## src/rtl/shader_load_ctrl_if.sv

```systemverilog
// Bus between the shader program-load controller, the SPI receiver, the
// frame timing generator and the shader instruction memory.
interface shader_load_ctrl_if #(
  parameter int CNT_W = 4
);
  logic             spi_cs_i;
  logic             load_req_i;
  logic             frame_start_i;
  logic             rx_load_i;
  logic [7:0]       rx_instr_i;
  logic             mode_o;
  logic [7:0]       mem_instr_o;
  logic             mem_load_o;
  logic             exec_halt_o;
  logic             busy_o;
  logic [CNT_W-1:0] instr_cnt_o;
  logic             load_done_o;

  modport master (
    output spi_cs_i, load_req_i, frame_start_i, rx_load_i, rx_instr_i,
    input  mode_o, mem_instr_o, mem_load_o, exec_halt_o, busy_o,
    input  instr_cnt_o, load_done_o
  );

  modport slave (
    input  spi_cs_i, load_req_i, frame_start_i, rx_load_i, rx_instr_i,
    output mode_o, mem_instr_o, mem_load_o, exec_halt_o, busy_o,
    output instr_cnt_o, load_done_o
  );
endinterface

```

## src/rtl/shader_load_ctrl.sv

```systemverilog
// Sequences a full shader program load over SPI: owns the receiver mode bit,
// halts the core while loading and releases it on a frame boundary.
module shader_load_ctrl #(
  parameter int NUM_INSTR = 8,
  parameter int CNT_W     = $clog2(NUM_INSTR + 1)
) (
  input  logic               clk_i,
  input  logic               rst_i,
  shader_load_ctrl_if.slave  bus
);

  localparam logic [CNT_W-1:0] LAST_CNT = CNT_W'(NUM_INSTR);
  localparam logic [CNT_W-1:0] CNT_ONE  = CNT_W'(1);

  typedef enum logic [2:0] {
    ST_RUN,
    ST_WAIT_IDLE,
    ST_LOAD,
    ST_WAIT_CS,
    ST_WAIT_FRAME
  } state_t;

  state_t           state;
  logic             cs_p0;
  logic             cs_p1;
  logic             req_p0;
  logic             mode_q;
  logic [7:0]       instr_q;
  logic             mem_load_q;
  logic             halt_q;
  logic             busy_q;
  logic [CNT_W-1:0] cnt_q;
  logic             done_q;

  logic             cs_idle;
  logic             req_edge;
  logic [CNT_W-1:0] cnt_inc;

  assign cs_idle  = cs_p1;
  assign req_edge = bus.load_req_i & ~req_p0;
  assign cnt_inc  = cnt_q + CNT_ONE;

  // Stage p0/p1: chip-select synchronizer; p0 also holds the request level for edge detect
  always_ff @(posedge clk_i or posedge rst_i) begin
    if (rst_i) begin
      cs_p0  <= 1'b1;
      cs_p1  <= 1'b1;
      req_p0 <= 1'b0;
    end else begin
      cs_p0  <= bus.spi_cs_i;
      cs_p1  <= cs_p0;
      req_p0 <= bus.load_req_i;
    end
  end

  // Control FSM; every output is computed alongside the next state and registered
  always_ff @(posedge clk_i or posedge rst_i) begin
    if (rst_i) begin
      state      <= ST_RUN;
      mode_q     <= 1'b0;
      instr_q    <= 8'h00;
      mem_load_q <= 1'b0;
      halt_q     <= 1'b0;
      busy_q     <= 1'b0;
      cnt_q      <= '0;
      done_q     <= 1'b0;
    end else begin
      mem_load_q <= 1'b0;
      done_q     <= 1'b0;
      case (state)
        ST_RUN: begin
          // A request landing in the release cycle is dropped, never queued
          if (req_edge && !done_q) begin
            state  <= ST_WAIT_IDLE;
            halt_q <= 1'b1;
            busy_q <= 1'b1;
          end
        end
        ST_WAIT_IDLE: begin
          if (cs_idle) begin
            state  <= ST_LOAD;
            mode_q <= 1'b1;
            cnt_q  <= '0;
          end
        end
        ST_LOAD: begin
          // Bursts may be split by idle chip-select gaps; only the byte count ends LOAD
          if (bus.rx_load_i && (cnt_q != LAST_CNT)) begin
            mem_load_q <= 1'b1;
            instr_q    <= bus.rx_instr_i;
            cnt_q      <= cnt_inc;
            if (cnt_inc == LAST_CNT) begin
              state <= ST_WAIT_CS;
            end
          end
        end
        ST_WAIT_CS: begin
          if (cs_idle) begin
            state  <= ST_WAIT_FRAME;
            mode_q <= 1'b0;
          end
        end
        ST_WAIT_FRAME: begin
          if (bus.frame_start_i) begin
            state  <= ST_RUN;
            halt_q <= 1'b0;
            busy_q <= 1'b0;
            done_q <= 1'b1;
          end
        end
        default: begin
          state  <= ST_RUN;
          mode_q <= 1'b0;
          halt_q <= 1'b0;
          busy_q <= 1'b0;
        end
      endcase
    end
  end

  assign bus.mode_o      = mode_q;
  assign bus.mem_instr_o = instr_q;
  assign bus.mem_load_o  = mem_load_q;
  assign bus.exec_halt_o = halt_q;
  assign bus.busy_o      = busy_q;
  assign bus.instr_cnt_o = cnt_q;
  assign bus.load_done_o = done_q;

endmodule

```

## src/flat_wrapper.sv

```systemverilog
// flat-port wrapper written by rule: the top's interface ports become plain ports
module shader_load_ctrl_flat 
#(
  parameter int NUM_INSTR = 8,
  parameter int CNT_W     = $clog2(NUM_INSTR + 1)
)
  (clk_i, rst_i, bus_spi_cs_i, bus_load_req_i, bus_frame_start_i, bus_rx_load_i, bus_rx_instr_i, bus_mode_o, bus_mem_instr_o, bus_mem_load_o, bus_exec_halt_o, bus_busy_o, bus_instr_cnt_o, bus_load_done_o);
  shader_load_ctrl_if #(.CNT_W(CNT_W)) bus_i ();
  input  logic clk_i;
  input  logic rst_i;
  input wire logic [$bits(bus_i.spi_cs_i)-1:0] bus_spi_cs_i;
  input wire logic [$bits(bus_i.load_req_i)-1:0] bus_load_req_i;
  input wire logic [$bits(bus_i.frame_start_i)-1:0] bus_frame_start_i;
  input wire logic [$bits(bus_i.rx_load_i)-1:0] bus_rx_load_i;
  input wire logic [$bits(bus_i.rx_instr_i)-1:0] bus_rx_instr_i;
  output wire logic [$bits(bus_i.mode_o)-1:0] bus_mode_o;
  output wire logic [$bits(bus_i.mem_instr_o)-1:0] bus_mem_instr_o;
  output wire logic [$bits(bus_i.mem_load_o)-1:0] bus_mem_load_o;
  output wire logic [$bits(bus_i.exec_halt_o)-1:0] bus_exec_halt_o;
  output wire logic [$bits(bus_i.busy_o)-1:0] bus_busy_o;
  output wire logic [$bits(bus_i.instr_cnt_o)-1:0] bus_instr_cnt_o;
  output wire logic [$bits(bus_i.load_done_o)-1:0] bus_load_done_o;
  assign bus_i.spi_cs_i = bus_spi_cs_i;
  assign bus_i.load_req_i = bus_load_req_i;
  assign bus_i.frame_start_i = bus_frame_start_i;
  assign bus_i.rx_load_i = bus_rx_load_i;
  assign bus_i.rx_instr_i = bus_rx_instr_i;
  assign bus_mode_o = bus_i.mode_o;
  assign bus_mem_instr_o = bus_i.mem_instr_o;
  assign bus_mem_load_o = bus_i.mem_load_o;
  assign bus_exec_halt_o = bus_i.exec_halt_o;
  assign bus_busy_o = bus_i.busy_o;
  assign bus_instr_cnt_o = bus_i.instr_cnt_o;
  assign bus_load_done_o = bus_i.load_done_o;
  shader_load_ctrl #(.NUM_INSTR(NUM_INSTR), .CNT_W(CNT_W)) u_core (.clk_i(clk_i), .rst_i(rst_i), .bus(bus_i));
endmodule
```

## config.mk

```make
export PLATFORM = asap7
export DESIGN_NAME = shader_load_ctrl_flat
export DESIGN_NICKNAME = d
export VERILOG_FILES = /design/src/rtl/shader_load_ctrl_if.sv /design/src/rtl/shader_load_ctrl.sv /design/src/flat_wrapper.sv
export SDC_FILE = /design/constraint.sdc
export NUM_CORES = 1
export LEC_CHECK = 0
export BUFFER_PORTS_ARGS = -buffer_cell BUFx2_ASAP7_75t_R
export CORE_MARGIN = 1.2
export CORE_UTILIZATION = 55
export CORNER = TC
export CTS_BUF_LIST = BUFx8_ASAP7_75t_R
export CTS_CLUSTER_DIAMETER = 50
export DETAILED_ROUTE_END_ITERATION = 16
export PLACE_DENSITY = 0.87
export SYNTH_ARGS = -nofsm -noshare
export SYNTH_HDL_FRONTEND = slang
export SYNTH_SLANG_ARGS = --single-unit
```

## constraint.sdc

```tcl
# times in ps, capacitances in fF
create_clock -name clk_i -period 305 [get_ports clk_i]
set_clock_uncertainty 10 [all_clocks]
set_input_delay 30.5 -clock clk_i [delete_from_list [all_inputs] [get_ports clk_i]]
set_output_delay 30.5 -clock clk_i [all_outputs]
set_load 3 [all_outputs]
```

==> metrics.csv, run 1 <==
stage;metric;value;unit
route;Vias;1227;
clock_network;cts bufs inserted;3;
clock_network;CTS H-tree lvls;1;
route;drt first pass iters;3;
sta;actual slew at the worst max-slew pin;90.8;ps
clock_network;CTS Sinks;22;
route;M4 Wirelength;35;microns
setup_path;CP max stage delay;94;ps
setup_path;CP Capture Type;register;
sta;Final min period;273;ps
sta;final period utilization;0.896;
power_and_ir_drop;VDD IR max;11.4;mV
sta;Final Max Slew Viols;0;
floorplanning;die area;62.9;sq um
floorplanning;row count;19;
final_layout;Syn-to-layout area delta;30.0;%
setup_path;critical path class;register to register;
power_and_ir_drop;Static Leak;14.6;nW
min_path;Hold Crit Class;primary input to asynchronous set/reset pin;
global_routing;vias in the first global route;1189;
place;GPL Wtd Cong;0.479;
setup_path;worst r2r src;u_core.state[1];
sta;Final Setup Violations;0;
logic_synthesis;register bit total from synthesis;22;
logic_synthesis;Synth Warn #;1;
floorplanning;Die W;7.93;microns
logic_synthesis;asr flop ratio synth;1.00;
route;DRC Markers;0;
logic_synthesis;area leader, netlist;DFFASRHQNx1;
floorplanning;die height;7.93;microns
floorplanning;core region area;28.0;sq um
clock_network;clock root buffer;BUFx8;
setup_path;Data arrival, critical path;293;ps
logic_synthesis;sequential area share after synthesis;0.496;
global_routing;gr usage total;0.0648;
sta;Final TNS setup;0;ps
sta;Fmax;3660;MHz
clock_network;TritonCTS clock tree;done;
clock_network;Worst-Skew Late Latency;45;ps
setup_path;reg2reg end;u_core.state[2];
setup_path;WP depth;5;
sta;tightest hold margin;10.0;ps
power_and_ir_drop;Power Dens Cells;20300;nW/um^2
run;total of max-cap violations;0;
setup_path;Worst path top cell family by delay;flip-flops;
logic_synthesis;ys flop type;DFFASRHQNx1;
global_routing;largest net degree at the start of global routing;17;
place;Port Buf Inserts;30;
logic_synthesis;library cells used by synthesis;33;
clock_network;post-CTS sizing;0;
final_layout;filler instances;148;
route;initial drt markers;60;
final_layout;ratio of cells with drive above 1 in the final layout;0.423;
setup_path;R2R setup slack;32;ps
sta;RSZ-0062 raised after global routing;no;
setup_path;worst path bufs/invs;0;
route;DR vias/cell;5.76;
global_routing;grt total ovfl;0;
setup_path;slowest library cell on the worst path;DFFASRHQNx1;
final_layout;Finished Core Util;0.781;
logic_synthesis;top-area cell type share of the netlist area;0.496;
route;wire length on M2;91;microns
logic_synthesis;Mapped Cells;112;
floorplanning;initial core utilization;0.601;
global_routing;first-pass GRT wire length;520;microns
setup_path;Worst Setup SP;u_core.state[1];
setup_path;Worst EP required;324;ps
setup_path;crit-path cells;NAND2x1 > AOI211x1 > AOI221x1 > AND3x1 > AO21x2;
route;DR top layer;M5;
setup_path;CP Launch Type;register;
route;wirelength, routed;308;microns
run_status;status;finished clean;
sta;Slew HR;0.716;
final_layout;nets;190;
route;DR WL/cell;1.45;microns
clock_network;Clock transition at path regs;16;ps
setup_path;R2R depth;5;
logic_synthesis;Netlist Area Pre-Place;16.8;sq um
logic_synthesis;top cells by area, synth;DFFASRHQNx1, AO21x1, OA21x2;
route;antenna-violating nets left;0;
logic_synthesis;average cell area after synthesis;0.150;sq um
final_layout;diodes inserted;0;
setup_path;CP Max Fanout;8;
place;Post-DP HPWL;240;microns
sta;hold violation total from the final report;0;
floorplanning;IO Pins;31;
clock_network;Bufs on Longest Clock Path;2;
route;M3 routed WL;162;microns
## through the flow
| stage | area, sq um | power, W | worst slack, ps | std cells |
|---|---|---|---|---|
| finish | 21.9 | 0.000444 | 31.6 | 213 |
| global route | 21.9 | 0.000462 | 21.7 | 213 |
| CTS | 21.9 | 0.000446 | 34.6 | 213 |
| detailed placement | 20.1 | 0.000372 | 34.6 | 195 |
| global placement | 20.1 | 0.000369 | 39.3 | 195 |
| floorplan | 17.7 | 0.000349 | 60.5 | 133 |
## layout make-up
class | count | area [sq um] | share of cell area
inverter | 23 | 1.06 | 0.0487
clock buffer | 4 | 0.700 | 0.0320
multi-input combinational | 58 | 6.30 | 0.288
sequential | 22 | 8.34 | 0.382
timing repair buffer | 46 | 3.38 | 0.155
tie | 22 | 0.962 | 0.0440
tap | 38 | 1.11 | 0.0507
## cells by family after synthesis
family / share of synthesized area
AOI/OAI and AO/OA: 0.246
buffers and inverters: 0.127
DFF: 0.496
and+or+nand+nor: 0.128
other: 0.00260
## synth_stat cells (2+ instances only)
| library cell | instances |
|---|---|
| AO21x1 | 12 |
| OAI22x1 | 2 |
| OA21x2 | 10 |
| AND3x1 | 3 |
| OAI21x1 | 4 |
| NAND2x1 | 4 |
| AND2x2 | 3 |
| DFFASRHQNx1 | 22 |
| BUFx6f | 3 |
| OR3x1 | 2 |
| BUFx3 | 2 |
| OA211x2 | 2 |
| NOR2x1 | 3 |
| INVx1 | 21 |
## timing repair
| item | 4_1_cts | 5_1_grt |
|---|---|---|
| hold buffers | 14 | 0 |
| hold endpoints to repair | 18 | 0 |
| setup buffers | 0 | 0 |
## worst register-to-register path: stages (launching register included)
cell and delay, ps:
DFFASRHQNx1 94, NAND2x1 44, AOI211x1 29, AOI221x1 35, AND3x1 30, AO21x2 17
## placed cells by master (no fill, tap or decap), drive strengths merged, types with 2 or more instances in the layout
cell type	count
BUF	50
INV	23
DFFASRHQN	22
TIEHI	22
AO21	13
OA21	10
NAND2	5
OAI21	4
AND3	4
AND2	3
NOR2	3
OA211	2
OR3	2
OAI22	2
AND4	2
## state kept, by name, summed over array words and instances, names as in the netlist
register                flops
u_core.bus.exec_halt_o      1
u_core.bus.instr_cnt_o      4
u_core.bus.load_done_o      1
u_core.bus.mem_instr_o      8
u_core.bus.mem_load_o       1
u_core.bus.mode_o           1
u_core.cs_idle              1
u_core.cs_p0                1
u_core.req_p0               1
u_core.state                3
## how the worst max path moves through the flow
stage	end	slack, ps
after CTS	u_core.state[2]	35
final	u_core.state[2]	32
after detailed placement	u_core.bus.instr_cnt_o[1]	35
after global routing	u_core.state[2]	22
after global placement	u_core.bus.instr_cnt_o[1]	39
after floorplan	u_core.bus.instr_cnt_o[1]	61
## per-layer routing
| layer | track usage | vias to the layer above |
|---|---|---|
| M1 | - | 467 |
| M7 | 0 | - |
| M6 | 0 | 0 |
| M3 | 0.144 | 90 |
| M2 | 0.123 | 647 |
| M4 | 0.0232 | 23 |
| M5 | 0.0231 | 0 |
## power breakdown
part | leakage (nW) | switching (W) | total (W) | internal, W
Clock | 0.955 | 0.0000261 | 0.0000706 | 0.0000445
Combinational | 9.79 | 0.000122 | 0.000226 | 0.000104
Sequential | 3.87 | 0.0000246 | 0.000147 | 0.000123
Note: power is estimated with default switching activity, not from simulation.
==> run 2: changes to the inputs <==
CORE_ASPECT_RATIO = 0.75   (was not set)
==> run 2 against run 1 <==
  * Critical path depth unchanged
  * Core utilization decreased by 3.2 points
  * Total power about the same
  * Final cell count fell by 1.9%
  * Flip-flop and latch count is the same
  * Combinational power barely moved
  * Die area up 0.43%
  * Largest cell class unchanged
  * Largest power group unchanged
  * Highest routed layer unchanged
==> metrics.csv, run 2 (same netlist as run 1, synthesis figures left out) <==
stage;metric;value;unit
place;GPL Wtd Cong;0.482;
route;drt first pass iters;2;
global_routing;gr usage total;0.0675;
final_layout;max reg flops;8;
place;Post-DP HPWL;241;microns
setup_path;Worst Setup SP;u_core.state[1];
sta;Slew HR;0.669;
final_layout;diodes inserted;0;
final_layout;nets;190;
route;DR WL/cell;1.52;microns
global_routing;grt total ovfl;0;
setup_path;reg2reg end;u_core.bus.instr_cnt_o[1];
clock_network;clock root buffer;BUFx8;
setup_path;Worst EP required;322;ps
final_layout;most frequent cells in the layout;BUFx2, DFFASRHQNx1, TIEHIx1;
power_and_ir_drop;Power Dens Cells;20400;nW/um^2
final_layout;filler instances;133;
route;DR vias/cell;5.70;
setup_path;Data arrival, critical path;286;ps
floorplanning;core region area;29.0;sq um
sta;Final min period;270;ps
sta;final period utilization;0.884;
floorplanning;Die W;8.78;microns
floorplanning;row count;17;
clock_network;TritonCTS clock tree;done;
floorplanning;die height;7.19;microns
clock_network;Bufs on Longest Clock Path;2;
sta;actual slew at the worst max-slew pin;106;ps
route;DRC Markers;0;
power_and_ir_drop;Static Leak;14.6;nW
sta;Final Max Slew Viols;0;
final_layout;FF/Latch Area;8.34;sq um
run;total of max-cap violations;0;
setup_path;CP Max Fanout;16;
floorplanning;die area;63.1;sq um
sta;Fmax;3710;MHz
floorplanning;IO Pins;31;
final_layout;Finished Core Util;0.750;
sta;Final Setup Violations;0;
sta;RSZ-0062 raised after global routing;no;
clock_network;Worst-Skew Late Latency;45;ps
final_layout;ratio of cells with drive above 1 in the final layout;0.423;
setup_path;critical path class;register to register;
final_layout;area of the multi-input gates;6.30;sq um
final_layout;most common cell after layout, fill and taps aside;BUFx2;
min_path;HP Start;bus_spi_cs_i;
setup_path;R2R setup slack;35;ps
route;initial drt markers;28;
sta;hold violation total from the final report;0;
clock_network;Clock transition at path regs;15;ps
place;Port Buf Inserts;30;
global_routing;first-pass GRT wire length;544;microns
power_and_ir_drop;VDD IR max;4.89;mV
setup_path;CP Launch Type;register;
global_routing;vias in the first global route;1217;
route;antenna-violating nets left;0;
setup_path;R2R depth;5;
floorplanning;initial core utilization;0.580;
run_status;status;finished clean;
route;wirelength, routed;318;microns
sta;Final TNS setup;0;ps
setup_path;crit-path cells;INVx4 > AND3x4 > NAND2x2 > OA211x2 > OAI21x1;
min_path;Hold Crit Class;primary input to register;
clock_network;CTS Sinks;22;
global_routing;largest net degree at the start of global routing;17;
setup_path;CP Capture Point;u_core.bus.instr_cnt_o[1];
final_layout;Syn-to-layout area delta;29.3;%
setup_path;worst r2r src;u_core.state[1];
route;Vias;1192;
setup_path;slowest library cell on the worst path;DFFASRHQNx1;
clock_network;cts bufs inserted;3;
clock_network;post-CTS sizing;0;
setup_path;CP max stage delay;93;ps
clock_network;CTS H-tree lvls;1;
setup_path;CP Capture Type;register;
## run 2: cell counts in the layout (fill, tap and decap cells not counted)
Identical to the previous run, type by type.
## run 2: how the worst min path moves through the flow
stage                    to  slack (ps)  depth (start not counted)
6_report       u_core.cs_p0          11                          3
2_1_floorplan  u_core.cs_p0          10                          0
4_1_cts        u_core.cs_p0          10                          3
3_3_place_gp   u_core.cs_p0          26                          1
5_1_grt        u_core.cs_p0          11                          3
3_5_place_dp   u_core.cs_p0          26                          1
## run 2: per-layer routing
layer | wire length [microns] | GRT usage | vias up
M3 | 169 | 0.151 | 70
M4 | 28 | 0.0291 | 18
M5 | 12 | 0.0212 | 0
M2 | 108 | 0.126 | 637
M7 | 0 | 0 | -
M1 | - | - | 467
M6 | 0 | 0 | 0
## run 2: final cells by class
class | instances | share of cell area
Sequential cell | 22 | 0.384
Tap cell | 34 | 0.0456
Timing Repair Buffer | 46 | 0.156
Tie cell | 22 | 0.0443
Clock buffer | 4 | 0.0322
Inverter | 23 | 0.0490
Multi-Input combinational cell | 58 | 0.290
## run 2: stage by stage
| step | worst slack (ps) | hold WS (ps) | instance area (sq um) | power, W | std cells |
|---|---|---|---|---|---|
| after floorplan | 60.5 | 10.1 | 17.7 | 0.000349 | 133 |
| after global placement | 38.7 | 26.0 | 20.0 | 0.000369 | 191 |
| after detailed placement | 34.3 | 26.4 | 20.0 | 0.000372 | 191 |
| after CTS | 36.0 | 10.0 | 21.7 | 0.000446 | 209 |
| after global routing | 24.5 | 10.6 | 21.7 | 0.000462 | 209 |
| final | 35.3 | 10.5 | 21.7 | 0.000444 | 209 |
## run 2: critical path, delay by kind of cell, from the launching register on
| family | cells | cell delay, ps |
|---|---|---|
| flip-flops | 1 | 93 |
| buffers and inverters | 1 | 17 |
| AO/OA/AOI/OAI | 2 | 54 |
| AND/OR/NAND/NOR | 2 | 74 |
## run 2: power breakdown
part	internal [W]	switching (W)	total, W	leakage, nW
Clock	0.0000444	0.0000258	0.0000703	0.955
Sequential	0.000123	0.0000250	0.000148	3.87
Combinational	0.000104	0.000122	0.000226	9.79
Total	0.000271	0.000173	0.000444	14.6
## run 2: what timing repair did
action,4_1_cts,5_1_grt
setup buffers,0,0
endpoints found under the hold margin,20,0
hold buffers,14,0
==> run 3: changes to the inputs <==
BUFFER_PORTS_ARGS = not set   (was -buffer_cell BUFx2_ASAP7_75t_R)
DONT_BUFFER_PORTS = 1   (was not set)
PLACE_DENSITY = 0.78   (was 0.87)
==> run 3 against run 2 <==
  * Via count shrank 3.9%
  * Worst setup slack gained 0.94 ps
  * Global-route usage shrank 0.25 points
  * Sequential power is essentially flat
  * Fmax grew 0.35%
  * Combinational power shrank 3%
  * Worst hold slack lost 9.7 ps
  * Critical path type unchanged
==> metrics.csv, run 3 (same netlist as run 1, synthesis figures left out) <==
stage;metric;value;unit
run_status;status;finished clean;
sta;final period utilization;0.881;
floorplanning;Die W;8.78;microns
final_layout;max reg flops;8;
route;DRC Markers;0;
final_layout;most common cell after layout, fill and taps aside;BUFx2;
floorplanning;row count;17;
final_layout;most frequent cells in the layout;BUFx2, DFFASRHQNx1, TIEHIx1;
power_and_ir_drop;Int Pwr;0.000264;W
setup_path;CP Max Fanout;8;
route;wire length on M2;113;microns
clock_network;Worst-Skew Late Latency;46;ps
floorplanning;core region area;29.0;sq um
clock_network;clock root buffer;BUFx8;
floorplanning;IO Pins;31;
route;M3 routed WL;139;microns
setup_path;Worst EP required;326;ps
sta;RSZ-0062 raised after global routing;no;
global_routing;vias in the first global route;1109;
power_and_ir_drop;combinational share of power;0.505;
floorplanning;die area;63.1;sq um
place;Port Buf Inserts;0;
clock_network;CTS Sinks;22;
power_and_ir_drop;VDD IR max;4.72;mV
route;drt first pass iters;3;
global_routing;gr usage total;0.0650;
sta;actual slew at the worst max-slew pin;87.1;ps
clock_network;cts bufs inserted;3;
global_routing;first-pass GRT wire length;524;microns
power_and_ir_drop;power share of the sequential group;0.332;
power_and_ir_drop;total power;0.000435;W
clock_network;TritonCTS clock tree;done;
route;initial drt markers;6;
sta;Final min period;269;ps
min_path;Hold Crit Class;primary input to asynchronous set/reset pin;
clock_network;post-CTS setup buffer count;0;
global_routing;largest net degree at the start of global routing;17;
sta;Final TNS setup;0;ps
sta;Final Max Slew Viols;0;
route;M4 Wirelength;35;microns
route;Vias;1145;
route;wirelength, routed;307;microns
setup_path;Data arrival, critical path;289;ps
sta;Final Setup Violations;0;
clock_network;post-CTS sizing;0;
sta;hold violation total from the final report;0;
power_and_ir_drop;Power Dens Cells;21100;nW/um^2
clock_network;Bufs on Longest Clock Path;2;
run;total of max-cap violations;0;
sta;Slew HR;0.728;
place;GPL Wtd Cong;0.509;
final_layout;nets;174;
route;DR WL/cell;1.59;microns
clock_network;CTS H-tree lvls;1;
sta;Fmax;3720;MHz
place;Post-DP HPWL;226;microns
final_layout;Syn-to-layout area delta;22.5;%
setup_path;CP Capture Type;register;
power_and_ir_drop;Static Leak;13.4;nW
global_routing;grt total ovfl;0;
power_and_ir_drop;Net Sw Power;0.000171;W
route;DR vias/cell;5.93;
clock_network;Clock transition at path regs;16;ps
place;pre-CTS setup slack;33.3;ps
power_and_ir_drop;Clock Power Share;0.163;
floorplanning;die height;7.19;microns
floorplanning;initial core utilization;0.580;
setup_path;critical path class;register to register;
setup_path;CP Launch Type;register;
final_layout;Finished Core Util;0.710;
final_layout;ratio of cells with drive above 1 in the final layout;0.365;
power_and_ir_drop;Sw Share;0.393;
route;antenna-violating nets left;0;
sta;final worst setup slack;36.2;ps
final_layout;diodes inserted;0;
-- run 3: cell types whose count changed in the layout (fill, tap and decap cells not counted), sizes merged --
cell  change
BUF      -16
-- run 3: critical path: stages (launching register included) --
cell	delay, ps
DFFASRHQNx1	93
NAND2x1	43
AOI211x1	28
AOI221x1	34
AND3x1	29
AO21x2	17
-- run 3: routing by layer --
layer  global-route usage  vias up  share of wire
M1                      -      435              -
M6                      0        0              0
M5                 0.0190        0          0.059
M2                  0.137      617           0.37
M3                  0.126       73           0.45
M7                      0        -              0
M4                 0.0369       20           0.11
-- run 3: path summary, 6_finish.rpt --
check | slack (ps) | from | cells after the start | endpoint
max in group asynchronous | 232 | rst_i | 4 | u_core.bus.mem_instr_o[5]
min in group clk_i | 5 | bus_frame_start_i | 3 | u_core.bus.exec_halt_o
worst min register to register | 37 | u_core.cs_p0 | 1 | u_core.cs_idle
worst max register to register | 36 | u_core.state[1] | 5 | u_core.state[2]
worst min-delay path | 0.9 | rst_i | 3 | u_core.cs_p0
worst max-delay path | 36 | u_core.state[1] | 5 | u_core.state[2]
-- run 3: final cells by class --
type | instances | area (sq um)
fill | 150 | 8.41
sequential | 22 | 8.34
multi-input combinational | 58 | 6.30
timing repair buffer | 30 | 2.23
inverter | 23 | 1.06
tap | 34 | 0.991
tie | 22 | 0.962
clock buffer | 4 | 0.700
-- run 3: through the flow --
stage / instance area [sq um] / std cells / hold WS (ps)
floorplan: 17.7 / 133 / 10.1
global placement: 17.9 / 162 / 10.2
detailed placement: 17.9 / 162 / 10.2
CTS: 20.6 / 193 / 0.697
global route: 20.6 / 193 / 3.16
finish: 20.6 / 193 / 0.860
-- run 3: power by group through the flow --
stage                     registers (W)  clock network, W  logic, W
after floorplan                0.000142                 0  0.000207
after global placement         0.000146                 0  0.000193
after detailed placement       0.000147                 0  0.000196
after CTS                      0.000145         0.0000712  0.000220
after global routing           0.000147         0.0000736  0.000233
final                          0.000145         0.0000709  0.000220
-- run 3: timing repair --
| item | 4_1_cts | 5_1_grt |
|---|---|---|
| setup endpoints to repair | 0 | 0 |
| hold endpoints to repair | 23 | 0 |
| hold buffers | 27 | 0 |
